### src/rtl/wash_phase_timer.sv
`default_nettype none
// ============================================================================
// Module      : wash_phase_timer
// Description : Times each washing-machine phase (fill, wash, rinse, spin,
//               drain, dry) from a duration table selected by the cycle
//               configuration latched at start. Emits a single-cycle done
//               pulse per phase, supports pause/resume freezing, and flags
//               illegal multi-phase enables.
// Revision    : 1.0 - initial release
// ============================================================================
module wash_phase_timer #(
  parameter int TICK_DIV = 60,
  parameter int CNT_W    = 8
) (
  input  logic             clk,
  input  logic             reset,
  input  logic             start,
  input  logic             fill_active,
  input  logic             wash_active,
  input  logic             rinse_active,
  input  logic             spin_active,
  input  logic             drain_active,
  input  logic             dry_active,
  input  logic             pause,
  input  logic             resume,
  input  logic [1:0]       temp_select,
  input  logic [1:0]       cloth_type,
  input  logic [1:0]       cycle_duration,
  output logic             fill_done,
  output logic             wash_done,
  output logic             rinse_done,
  output logic             spin_done,
  output logic             drain_done,
  output logic             dry_done,
  output logic             paused,
  output logic [CNT_W-1:0] remaining,
  output logic             phase_err
);

  localparam int                PRE_W    = $clog2(TICK_DIV);
  localparam logic [PRE_W-1:0]  PRE_LAST = PRE_W'(TICK_DIV - 1);

  typedef enum logic [2:0] {
    S_IDLE   = 3'd0,
    S_RUN    = 3'd1,
    S_PAUSED = 3'd2,
    S_DONE   = 3'd3,
    S_ERR    = 3'd4
  } state_t;

  state_t           state;
  logic [PRE_W-1:0] prescale;
  logic [2:0]       phase;
  logic [5:0]       done_q;
  logic [1:0]       cfg_temp;
  logic [1:0]       cfg_cloth;
  logic [1:0]       cfg_cycle;

  logic [5:0]       enables;
  logic             any_en;
  logic             multi_en;
  logic             single_en;
  logic [2:0]       new_code;
  logic [CNT_W-1:0] new_dur;
  logic             load_req;
  logic             advance;
  logic             tick_wrap;

  // Bit position of each enable doubles as its 3-bit phase code.
  assign enables   = {dry_active, drain_active, spin_active,
                      rinse_active, wash_active, fill_active};
  assign any_en    = |enables;
  assign multi_en  = |(enables & (enables - 6'd1));
  assign single_en = any_en & ~multi_en;
  assign tick_wrap = (prescale == PRE_LAST);

  // Encode the single active enable into a phase code.
  always_comb begin
    new_code = 3'd0;
    case (enables)
      6'b000001: new_code = 3'd0;
      6'b000010: new_code = 3'd1;
      6'b000100: new_code = 3'd2;
      6'b001000: new_code = 3'd3;
      6'b010000: new_code = 3'd4;
      6'b100000: new_code = 3'd5;
      default:   new_code = 3'd0;
    endcase
  end

  // Look up the tick count of the requested phase from the latched config.
  always_comb begin
    new_dur = CNT_W'(2);
    case (new_code)
      3'd1: begin
        case (cfg_cycle)
          2'b01:   new_dur = CNT_W'(18);
          2'b10:   new_dur = CNT_W'(26);
          default: new_dur = CNT_W'(10);
        endcase
      end
      3'd2:    new_dur = (cfg_cloth == 2'b00) ? CNT_W'(6) : CNT_W'(4);
      3'd3:    new_dur = (cfg_cloth == 2'b00) ? CNT_W'(5) : CNT_W'(3);
      3'd5: begin
        case (cfg_temp)
          2'b01:   new_dur = CNT_W'(6);
          2'b10:   new_dur = CNT_W'(8);
          default: new_dur = CNT_W'(4);
        endcase
      end
      default: new_dur = CNT_W'(2);
    endcase
  end

  // A fresh single enable (from idle/error, or a different phase) reloads.
  always_comb begin
    load_req = 1'b0;
    if (single_en) begin
      case (state)
        S_IDLE, S_ERR:           load_req = 1'b1;
        S_RUN, S_PAUSED, S_DONE: load_req = (new_code != phase);
        default:                 load_req = 1'b0;
      endcase
    end
  end

  // Timer moves on in RUN unless this edge pauses it, and on the resuming edge.
  always_comb begin
    advance = 1'b0;
    if (single_en && !load_req) begin
      case (state)
        S_RUN:    advance = !(pause && !resume);
        S_PAUSED: advance = resume && !pause;
        default:  advance = 1'b0;
      endcase
    end
  end

  // Phase state machine, prescaler, countdown, config latch and pulses.
  always_ff @(posedge clk or posedge reset) begin
    if (reset) begin
      state     <= S_IDLE;
      prescale  <= '0;
      remaining <= '0;
      phase     <= 3'd0;
      done_q    <= '0;
      paused    <= 1'b0;
      phase_err <= 1'b0;
      cfg_temp  <= 2'b00;
      cfg_cloth <= 2'b00;
      cfg_cycle <= 2'b00;
    end else begin
      done_q <= '0;

      if (start && !any_en) begin
        cfg_temp  <= temp_select;
        cfg_cloth <= cloth_type;
        cfg_cycle <= cycle_duration;
      end

      if (multi_en) begin
        state     <= S_ERR;
        phase_err <= 1'b1;
        paused    <= 1'b0;
      end else if (load_req) begin
        state     <= S_RUN;
        phase     <= new_code;
        remaining <= new_dur;
        prescale  <= '0;
        paused    <= 1'b0;
        phase_err <= 1'b0;
      end else if (!any_en) begin
        // Dropping the enable mid-phase is an abort: clear without a pulse.
        if (state == S_RUN || state == S_PAUSED) begin
          remaining <= '0;
          prescale  <= '0;
        end
        state     <= S_IDLE;
        paused    <= 1'b0;
        phase_err <= 1'b0;
      end else begin
        if (state == S_RUN && pause && !resume) begin
          state  <= S_PAUSED;
          paused <= 1'b1;
        end
        if (state == S_PAUSED && resume && !pause) begin
          state  <= S_RUN;
          paused <= 1'b0;
        end
        if (advance) begin
          if (tick_wrap) begin
            prescale  <= '0;
            remaining <= remaining - CNT_W'(1);
            if (remaining == CNT_W'(1)) begin
              done_q <= 6'(1) << phase;
              state  <= S_DONE;
            end
          end else begin
            prescale <= prescale + PRE_W'(1);
          end
        end
      end
    end
  end

  assign fill_done  = done_q[0];
  assign wash_done  = done_q[1];
  assign rinse_done = done_q[2];
  assign spin_done  = done_q[3];
  assign drain_done = done_q[4];
  assign dry_done   = done_q[5];

endmodule
`default_nettype wire

### config.mk
export PLATFORM = asap7
export DESIGN_NAME = wash_phase_timer
export DESIGN_NICKNAME = d
export VERILOG_FILES = /design/src/rtl/wash_phase_timer.sv
export SDC_FILE = /design/constraint.sdc
export NUM_CORES = 1
export LEC_CHECK = 0
export BUFFER_PORTS_ARGS = -buffer_cell BUFx2_ASAP7_75t_R
export CAP_MARGIN = 30
export CORE_MARGIN = 2.5
export CORE_UTILIZATION = 25
export CORNER = WC
export DETAILED_ROUTE_END_ITERATION = 7
export PLACE_DENSITY = 0.47
export SLEW_MARGIN = 20
export SYNTH_ARGS = -nofsm -noshare
export SYNTH_HDL_FRONTEND = slang
export SYNTH_SLANG_ARGS = --single-unit
### constraint.sdc
# times in ps, capacitances in fF
create_clock -name clk -period 605 [get_ports clk]
set_input_delay 60.5 -clock clk [delete_from_list [all_inputs] [get_ports clk]]
set_output_delay 60.5 -clock clk [all_outputs]
set_load 0.5 [all_outputs]
==> results of run 1 <==
==> final timing paths <==
check,end,startpoint,slack [ps]
max,remaining[4],state[1],101
max reg2reg,remaining[4],state[1],101
min reg2reg,phase_err,phase_err,84
min in group asynchronous,done_q[4],reset,17
min,cfg_temp[1],temp_select[1],12
max in group asynchronous,state[1],reset,474
==> critical path, delay by kind of cell, from the launching register on <==
kind / cells / cell delay (ps)
AND/OR/NAND/NOR: 2 / 121
AO/OA/AOI/OAI: 4 / 220
flip-flops: 1 / 128
==> synthesized netlist by cell type (all sizes together) <==
cell type,number,area share
OR5,1,0.0034
AOI211,2,0.010
XNOR2,6,0.028
OR4,6,0.019
BUF,7,0.023
OR2,4,0.010
OAI21,9,0.031
DFFASRHQN,34,0.38
INV,42,0.054
AO32,5,0.017
AO21,22,0.057
NAND3,1,0.0047
AOI22,2,0.0086
OA211,4,0.014
OAI22,3,0.013
OA31,2,0.013
AND5,8,0.028
NOR2,8,0.021
OA21,20,0.060
NOR3,1,0.0047
AND2,12,0.031
AO221,2,0.0091
OA22,1,0.0043
OR3,13,0.034
AOI21,2,0.0069
TIEHI,1,0.0013
AO31,1,0.0069
XOR2,2,0.0095
AO211,2,0.014
AND4,6,0.018
MAJ,1,0.0039
AOI221,1,0.0060
NAND2,12,0.033
AO22,2,0.0082
AND3,5,0.013
==> routing by layer <==
layer  wire length [um]  up-vias
M1                    -      992
M2                  327     1457
M3                  357      114
M4                   64       20
M5                   25        0
M6                    0        0
M7                    0        -
==> repair_timing <==
action / in CTS / in global routing
setup buffers: 0 / 0
endpoints found under the hold margin: 0 / 8
hold buffers: 0 / 1
==> power by group <==
group          internal [W]  switching, W
clock network     0.0000147     0.0000178
logic             0.0000239     0.0000220
registers         0.0000465    0.00000805
==> per-stage QoR <==
stage,hold slack (ps),instances
after floorplan,75.35,283
after global placement,83.77,393
after detailed placement,85.11,393
after CTS,9.991,401
after global routing,6.152,405
final,11.64,405
==> kinds of logic (layout without fill, tap and decap cells) <==
family	Yosys count	count (layout)	share of synthesized area
other	1	34	0.001294
AO/OA/AOI/OAI	80	80	0.2794
flip-flops	34	34	0.3812
AND/OR/NAND/NOR	77	77	0.2191
buffers and inverters	49	87	0.07719
XOR/XNOR	8	8	0.03795
adder cells (fa/ha/maj)	1	1	0.003881
==> sequential cells by signal, indices dropped and copies added, names as in the netlist, 2 cells and up <==
signal	count
phase	3
cfg_cycle	2
prescale	6
done_q	6
state	3
cfg_temp	2
cfg_cloth	2
remaining	8
==> area by class of cell <==
class	instances	area [sq um]	share of cell area
repair buffers	37	2.916	0.07184
flip-flops and latches	34	12.89	0.3175
inverters	42	1.852	0.04562
multi-input cells	166	18.27	0.4501
clock buffers	7	0.6561	0.01616
well taps	84	2.449	0.06034
tie cells	34	1.487	0.03664
clock inverters	1	0.07290	0.001796
==> summary.txt, run 1 <==
Global route
  – Largest net degree at the start of global routing: 35
  – M3 GRT Util: 0.06139
  – Grt peak-use layer: M2
  – First-pass GRT wire length: 1196 um
  – M2 Use GR: 0.07729
  – Gr usage total: 0.03341
  – Grt ovf: 0
  – M4 Track Usage GR: 0.01335
  – Vias in the first global route: 2294

Timing
  – Maximum clock rate: 1985 MHz
  – Final setup viols: 0
  – Minimum clock period: 503.8 ps
  – Fin crit share: 0.8327
  – Worst Slack Setup Final: 101.2 ps
  – Skew final: 5.187 ps
  – RSZ-0062 raised after global routing: false
  – Max-slew headroom: 0.5987
  – Fin. max-slew vios: 0
  – Slew of the pin with the lowest slew margin: 128.4 ps
  – Setup TNS: 0 ps
  – Final Hold Fails: 0

Layout
  – Layout overhead on the synthesized area: 20.05%
  – Fraction of layout cells with a size suffix above 1: 0.3302
  – Core Util, Final: 0.3097
  – Fin area: 40.59 sq um
  – Ant. Diodes: 0
  – Fin nets: 337
  – Fillers: 672
  – Highest-count cells in the layout ignoring fill and taps: INVx1 (41), BUFx2 (36), DFFASRHQNx1 (34), TIEHIx1 (34), AO21x1 (22)
  – Commonest non-fill, non-tap cell in the layout: INVx1

Route
  – Vias per inst: 6.378
  – Final wirelength: 774 um
  – 1st-pass router iterations: 4
  – WL/cell: 1.911 um
  – DRT antenna net count: 0
  – DRC violations left: 0
  – DRT iter0 DRCs: 95
  – Vias: 2583

Critical path
  – Worst setup SP type: register
  – Crit path max fanout: 11
  – CP Cell Sequence: OA211x2 > OR4x1 > OA31x2 > AND2x2 > OA211x2 > OAI22x1
  – Crit path top cell by count: OA211x2
  – Crit Path Class: reg -> reg
  – Worst EP required: 653 ps
  – Crit path DAT: 552 ps
  – Worst setup EP type: register
  – Slowest-stage cell, CP: DFFASRHQNx1
  – CP peak stage delay: 128 ps
  – R2R depth: 6

Run
  – Max-Cap Viols: 0

Floorplanning
  – Die Ht: 16.63 um
  – Initial core utilization: 0.2580
  – Die X: 16.63 um
  – IO Count: 33
  – Num rows: 42
  – Die footprint: 276.5 sq um
  – Core Region: 131.0 sq um

Clock network
  – Root Driver: BUFx4
  – Num CTS Buffers: 5
  – Skew-Pair Late Insertion Delay: 80 ps
  – TritonCTS clock tree: built
  – H-tree depth: 2
  – CTS Buffer Depth: 2
  – Post_cts resized: 0
  – Clk sinks: 34
  – Clock-pin slew on the worst setup and hold paths: 32 ps

Power
  – Peak supply drop: 1.004 mV
  – PD cells: 3288 mW/mm^2
  – Pwr Total: 0.0001335 W
  – Leak Pwr: 402.0 nW

Placed design
  – Post-Place Cell Area: 39.35 sq um
  – Port Buffer Count: 32
  – DP Wirelength: 602.7 um
  – Pre-CTS setup slack: 60.01 ps
  – GPL Wtd Cong: 0.5249

Logic synthesis
  – Syn Std Cell Area: 33.81 sq um
  – YS warnings: 1
  – Register area share after synthesis: 0.3812
  – Syn Inst Count: 250
  – #FFs+latches synth: 34
  – Yosys cell types: 41
  – Syn_area_per_cell: 0.1352 sq um

Run status
  – Outcome: completed

Min path
  – Hold path depth: 2
  – Min-Delay Path Class: in -> reg
(Power assumes the default switching activity.)
==> run 2, diff against run 1 <==
--- a/config.mk
+++ b/config.mk
@@ -11,7 +11,7 @@
 export CORE_UTILIZATION = 25
 export CORNER = WC
 export DETAILED_ROUTE_END_ITERATION = 7
-export PLACE_DENSITY = 0.47
+export PLACE_DENSITY = 0.48
 export SLEW_MARGIN = 20
 export SYNTH_ARGS = -nofsm -noshare
 export SYNTH_HDL_FRONTEND = slang
==> constraint.sdc (replaced) <==
# times in ps, capacitances in fF
create_clock -name clk -period 440 [get_ports clk]
set_input_delay 44 -clock clk [delete_from_list [all_inputs] [get_ports clk]]
set_output_delay 44 -clock clk [all_outputs]
set_load 0.5 [all_outputs]
==> summary.txt, run 2 (same netlist as run 1, synthesis figures left out) <==
Route
  – WL/cell: 1.708 um
  – DRT antenna net count: 0
  – DRT iter0 DRCs: 62
  – Final wirelength: 832 um
  – Vias: 2835
  – 1st-pass router iterations: 4
  – Vias per inst: 5.821
  – DRC violations left: 0

Floorplanning
  – Core Region: 131.0 sq um
  – Num rows: 42
  – Die Ht: 16.63 um
  – Die footprint: 276.5 sq um
  – Initial core utilization: 0.2580
  – IO Count: 33
  – Die X: 16.63 um

Clock network
  – Num CTS Buffers: 5
  – H-tree depth: 2
  – Clock-pin slew on the worst setup and hold paths: 33 ps
  – Clk sinks: 34
  – Skew-Pair Late Insertion Delay: 80 ps
  – Root Driver: BUFx4
  – TritonCTS clock tree: built
  – CTS Buffer Depth: 2

Critical path
  – Reg2reg setup slack: -7 ps
  – Crit path max fanout: 5
  – R2R depth: 9
  – CP peak stage delay: 109 ps
  – Worst setup SP type: register
  – CP bufs+invs: 3
  – Crit. path cell count: 9
  – Slowest-stage cell, CP: DFFASRHQNx1
  – CP top delay family: compound AO/OA/AOI/OAI gates
  – Worst setup EP type: register
  – CP Cell Sequence: BUFx3 > OAI21x1 > AO211x2 > BUFx3 > OA31x2 > AND2x4 > BUFx6f > AND3x1 > AO21x1
  – Worst EP required: 493 ps
  – Crit path top cell by count: BUFx3
  – Crit path DAT: 500 ps
  – Crit Path Class: reg -> reg

Placed design
  – DP Wirelength: 658.3 um
  – GPL Wtd Cong: 0.5195
  – Pre-CTS setup slack: -74.71 ps
  – Port Buffer Count: 32
  – Post-Place Cell Area: 44.53 sq um

Run status
  – Outcome: complete, but fails checks
  – Failing checks: negative setup slack

Layout
  – Fin nets: 419
  – Max reg flops: 8
  – Layout overhead on the synthesized area: 41.53%
  – Largest regs: remaining: 8 flops, done_q: 6 flops, prescale: 6 flops
  – Ant. Diodes: 0
  – Most flop-heavy register: remaining
  – Highest-count cells in the layout ignoring fill and taps: BUFx2 (98), INVx1 (40), DFFASRHQNx1 (34), TIEHIx1 (34), AO21x1 (22)
  – Fin area: 47.85 sq um
  – Commonest non-fill, non-tap cell in the layout: BUFx2
  – Fraction of layout cells with a size suffix above 1: 0.4789

Min path
  – Hold path depth: 3
  – Min-Delay Path Class: in -> reg

Timing
  – Fin. max-slew vios: 0
  – RSZ-0062 raised after global routing: true
  – Fin crit share: 1.015
  – Slew of the pin with the lowest slew margin: 102.9 ps
  – Worst Slack Setup Final: -6.705 ps
  – Maximum clock rate: 2239 MHz
  – Skew final: 4.669 ps
  – Setup TNS: -19.11 ps
  – Final Hold Fails: 0
  – Max-slew headroom: 0.6784
  – Minimum clock period: 446.7 ps
  – Final setup viols: 5

Power
  – Comb pwr share: 0.428
  – Cell-internal power: 0.0001363 W
  – Leak Pwr: 555.0 nW
  – PD cells: 4370 mW/mm^2
  – Seq pwr share: 0.340
  – Clock share of power: 0.233
  – P_sw: 0.00007223 W
  – Peak supply drop: 1.332 mV
  – Sw Ratio: 0.3454

Run
  – Max-Cap Viols: 0

Global route
  – Grt ovf: 0
  – Gr usage total: 0.03607
  – First-pass GRT wire length: 1279 um
  – Largest net degree at the start of global routing: 35
  – Vias in the first global route: 2631
[run 2: changes by cell type in the layout (fill, tap and decap cells not counted), moves of 2 or more]
cell     previous run  this run
BUFx10              0         2
AND2x2             12         9
BUFx2              36        98
AND2x4              0         4
NAND2x1            11         8
NAND2x2             1         4
BUFx3               0        13
[run 2: worst paths after layout]
path / from / endpoint
setup / recovery: phase[2] / prescale[0]
hold / removal: temp_select[1] / cfg_temp[1]
setup reg to reg: phase[2] / prescale[0]
hold reg to reg: phase_err / phase_err
max in group asynchronous: reset / phase_err
min in group asynchronous: reset / remaining[6]
[run 2: through the flow]
stage	power, W	utilization	std cells	hold slack [ps]
finish	0.0002091	0.3652	487	18.96
global route	0.0002195	0.3652	487	13.10
CTS	0.0002076	0.3550	477	15.89
detailed placement	0.0001545	0.3398	458	83.29
global placement	0.0001542	0.3398	458	81.70
floorplan	0.0001271	-	283	58.85
[run 2: tightest hold or removal path: cells and delay by family]
| kind | cells | cell delay, ps |
|---|---|---|
| AO/OA/AOI/OAI | 1 | 34 |
| buffers and inverters | 2 | 49 |
[run 2: routing by layer]
metal / vias up / wire (um) / GRT usage
M7: - / 0 / 0
M6: 0 / 0 / 0
M5: 0 / 30 / 0.01360
M4: 21 / 53 / 0.01180
M3: 88 / 405 / 0.07294
M2: 1566 / 342 / 0.07643
M1: 1160 / - / -
[run 2: area by class of cell]
cell class              count  area, sq um
fillers                   714        83.19
multi-input cells         168        19.06
flip-flops and latches     34        12.89
repair buffers            117        9.273
well taps                  84        2.449
inverters                  42        1.866
tie cells                  34        1.487
clock buffers               6       0.6853
clock inverters             2       0.1458
[run 2: timing repair]
item / 4_1_cts / 5_1_grt
hold buffers: 6 / 2
setup buffers: 4 / 5
gates cloned: 1 / 1
endpoints found under the hold margin: 6 / 5
pin swaps: 9 / 7
endpoints found under the setup margin: 22 / 23
resized for setup: 9 / 5
[run 2: power groups by stage]
stage                     Sequential, W  Clock (W)  Combinational, W
after floorplan               0.0000746          0         0.0000525
after global placement        0.0000727          0         0.0000815
after detailed placement      0.0000728          0         0.0000817
after CTS                     0.0000712  0.0000502         0.0000862
after global routing          0.0000717  0.0000529         0.0000949
final                         0.0000710  0.0000486         0.0000894
==> run 3, diff against run 2 <==
--- a/config.mk
+++ b/config.mk
@@ -11,7 +11,7 @@
 export CORE_UTILIZATION = 25
 export CORNER = WC
 export DETAILED_ROUTE_END_ITERATION = 7
-export PLACE_DENSITY = 0.48
+export PLACE_DENSITY_LB_ADDON = 0.25
 export SLEW_MARGIN = 20
 export SYNTH_ARGS = -nofsm -noshare
 export SYNTH_HDL_FRONTEND = slang
==> summary.txt, run 3 (same netlist as run 1, synthesis figures left out) <==
Global route
  – Vias in the first global route: 2680
  – Gr usage total: 0.03671
  – Grt ovf: 0
  – First-pass GRT wire length: 1319 um
  – Largest net degree at the start of global routing: 35

Critical path
  – Crit Path Class: reg -> reg
  – Critical R2R Capture: remaining[4]
  – Worst setup EP type: register
  – Reg2reg setup slack: -12 ps
  – Worst setup SP type: register
  – Crit path max fanout: 5
  – FF-to-FF Start: state[1]
  – R2R depth: 6
  – Crit path DAT: 499 ps
  – Worst EP required: 487 ps

Floorplanning
  – Core Region: 131.0 sq um
  – Initial core utilization: 0.2580
  – IO Count: 33
  – Die footprint: 276.5 sq um
  – Die Ht: 16.63 um
  – Die X: 16.63 um
  – Num rows: 42

Layout
  – Fillers: 704
  – Storage cell area: 12.89 sq um
  – Fin nets: 417
  – Largest regs: remaining: 8 flops, done_q: 6 flops, prescale: 6 flops
  – Highest-count cells in the layout ignoring fill and taps: BUFx2 (97), INVx1 (41), DFFASRHQNx1 (34), TIEHIx1 (34), AO21x1 (22)
  – Area occupied by multi-input gates: 18.92 sq um
  – Most flop-heavy register: remaining
  – Commonest non-fill, non-tap cell in the layout: BUFx2
  – Ant. Diodes: 0
  – Layout overhead on the synthesized area: 42.04%
  – Max reg flops: 8
  – Fraction of layout cells with a size suffix above 1: 0.4788

Timing
  – Final Hold Fails: 0
  – Slew of the pin with the lowest slew margin: 111.8 ps
  – Worst hold margin: 18.76 ps
  – Fin. max-slew vios: 0
  – Max-slew headroom: 0.6506
  – Maximum clock rate: 2212 MHz
  – RSZ-0062 raised after global routing: true
  – Fin crit share: 1.027
  – Skew final: 6.215 ps
  – Final setup viols: 10
  – Worst Slack Setup Final: -11.99 ps
  – Minimum clock period: 452.0 ps

Clock network
  – Skew-Pair Late Insertion Delay: 81 ps
  – Clk sinks: 34
  – Root Driver: BUFx4
  – Clock-pin slew on the worst setup and hold paths: 35 ps
  – TritonCTS clock tree: built
  – Num CTS Buffers: 5
  – H-tree depth: 2
  – CTS Buffer Depth: 2

Power
  – Leak Pwr: 570.5 nW
  – Peak supply drop: 1.759 mV
  – PD cells: 4477 mW/mm^2
  – Pwr Total: 0.0002150 W

Route
  – DRC violations left: 0
  – DRT iter0 DRCs: 75
  – Vias per inst: 5.831
  – DRT antenna net count: 0
  – 1st-pass router iterations: 4
  – Vias: 2828
  – Final wirelength: 830 um
  – WL/cell: 1.711 um

Run
  – Max-Cap Viols: 0

Placed design
  – DP Wirelength: 656.2 um
  – GPL Wtd Cong: 0.5109
  – Pre-CTS setup slack: -66.72 ps
  – Port Buffer Count: 32

Min path
  – Hold path depth: 3
  – Min-delay src: cloth_type[1]
  – Min-Delay Path Class: in -> reg
  – Hold path endpoint: cfg_cloth[1]

Run status
  – Outcome: complete, but fails checks
  – Failing checks: negative setup slack
==> run 3: cell count changes in the layout (fill, tap and decap cells not counted), moves of 2 or more <==
| cell | change |
|---|---|
| BUFx3 | -4 |
| BUFx10 | +2 |
| AND4x1 | -2 |
| BUFx6f | +4 |
==> run 3: what timing repair did <==
action	4_1_cts	5_1_grt
setup endpoints to repair	19	19
pin swaps	12	10
endpoints found under the hold margin	6	6
gates cloned	1	0
gates resized for setup	13	7
setup buffers	5	3
hold buffers	6	2
==> run 3: how the worst max path moves through the flow <==
| stage | end | slack (ps) | cells after the start | startpoint |
|---|---|---|---|---|
| after floorplan | prescale[3] | -34 | 10 | dry_active |
| final | remaining[4] | -12 | 6 | state[1] |
| after detailed placement | prescale[2] | -67 | 8 | wash_active |
| after global routing | prescale[0] | -20 | 9 | phase[2] |
| after CTS | remaining[4] | -11 | 6 | state[1] |
| after global placement | prescale[2] | -59 | 8 | wash_active |
==> run 3: power by group <==
part | total (W) | internal (W) | switching (W)
Sequential | 0.0000715 | 0.0000640 | 0.00000741
Combinational | 0.0000866 | 0.0000470 | 0.0000391
Clock | 0.0000570 | 0.0000316 | 0.0000254
==> run 3: critical path, stage by stage, from the launching register on <==
cell and delay [ps]:
DFFASRHQNx1 115, OA211x2 73, OR4x1 63, OA31x2 52, AND2x4 40, OA211x2 55
OAI22x1 20
==> run 3: routing by layer <==
| metal | GRT usage | wire [um] | vias up |
|---|---|---|---|
| M7 | 0 | 0 | - |
| M2 | 0.07942 | 344 | 1564 |
| M1 | - | - | 1153 |
| M3 | 0.07262 | 399 | 89 |
| M6 | 0 | 0 | 0 |
| M4 | 0.01588 | 60 | 22 |
| M5 | 0.01012 | 26 | 0 |
==> run 3: cell type report <==
type,instances,share of cell area
Multi-Input combinational cell,167,0.3940
Clock inverter,1,0.001518
Inverter,42,0.03855
Tap cell,84,0.05100
Clock buffer,7,0.01913
Sequential cell,34,0.2684
Tie cell,34,0.03097
Timing Repair Buffer,116,0.1964
==> run 3: stage by stage <==
step	util	setup TNS (ps)	cells	area, sq um
after detailed placement	0.3397	-1170	458	44.51
after global routing	0.3665	-221.1	485	48.03
after global placement	0.3397	-1090	458	44.51
after floorplan	-	-199.1	283	35.49
final	0.3665	-43.85	485	48.03
after CTS	0.3579	-64.51	478	46.90
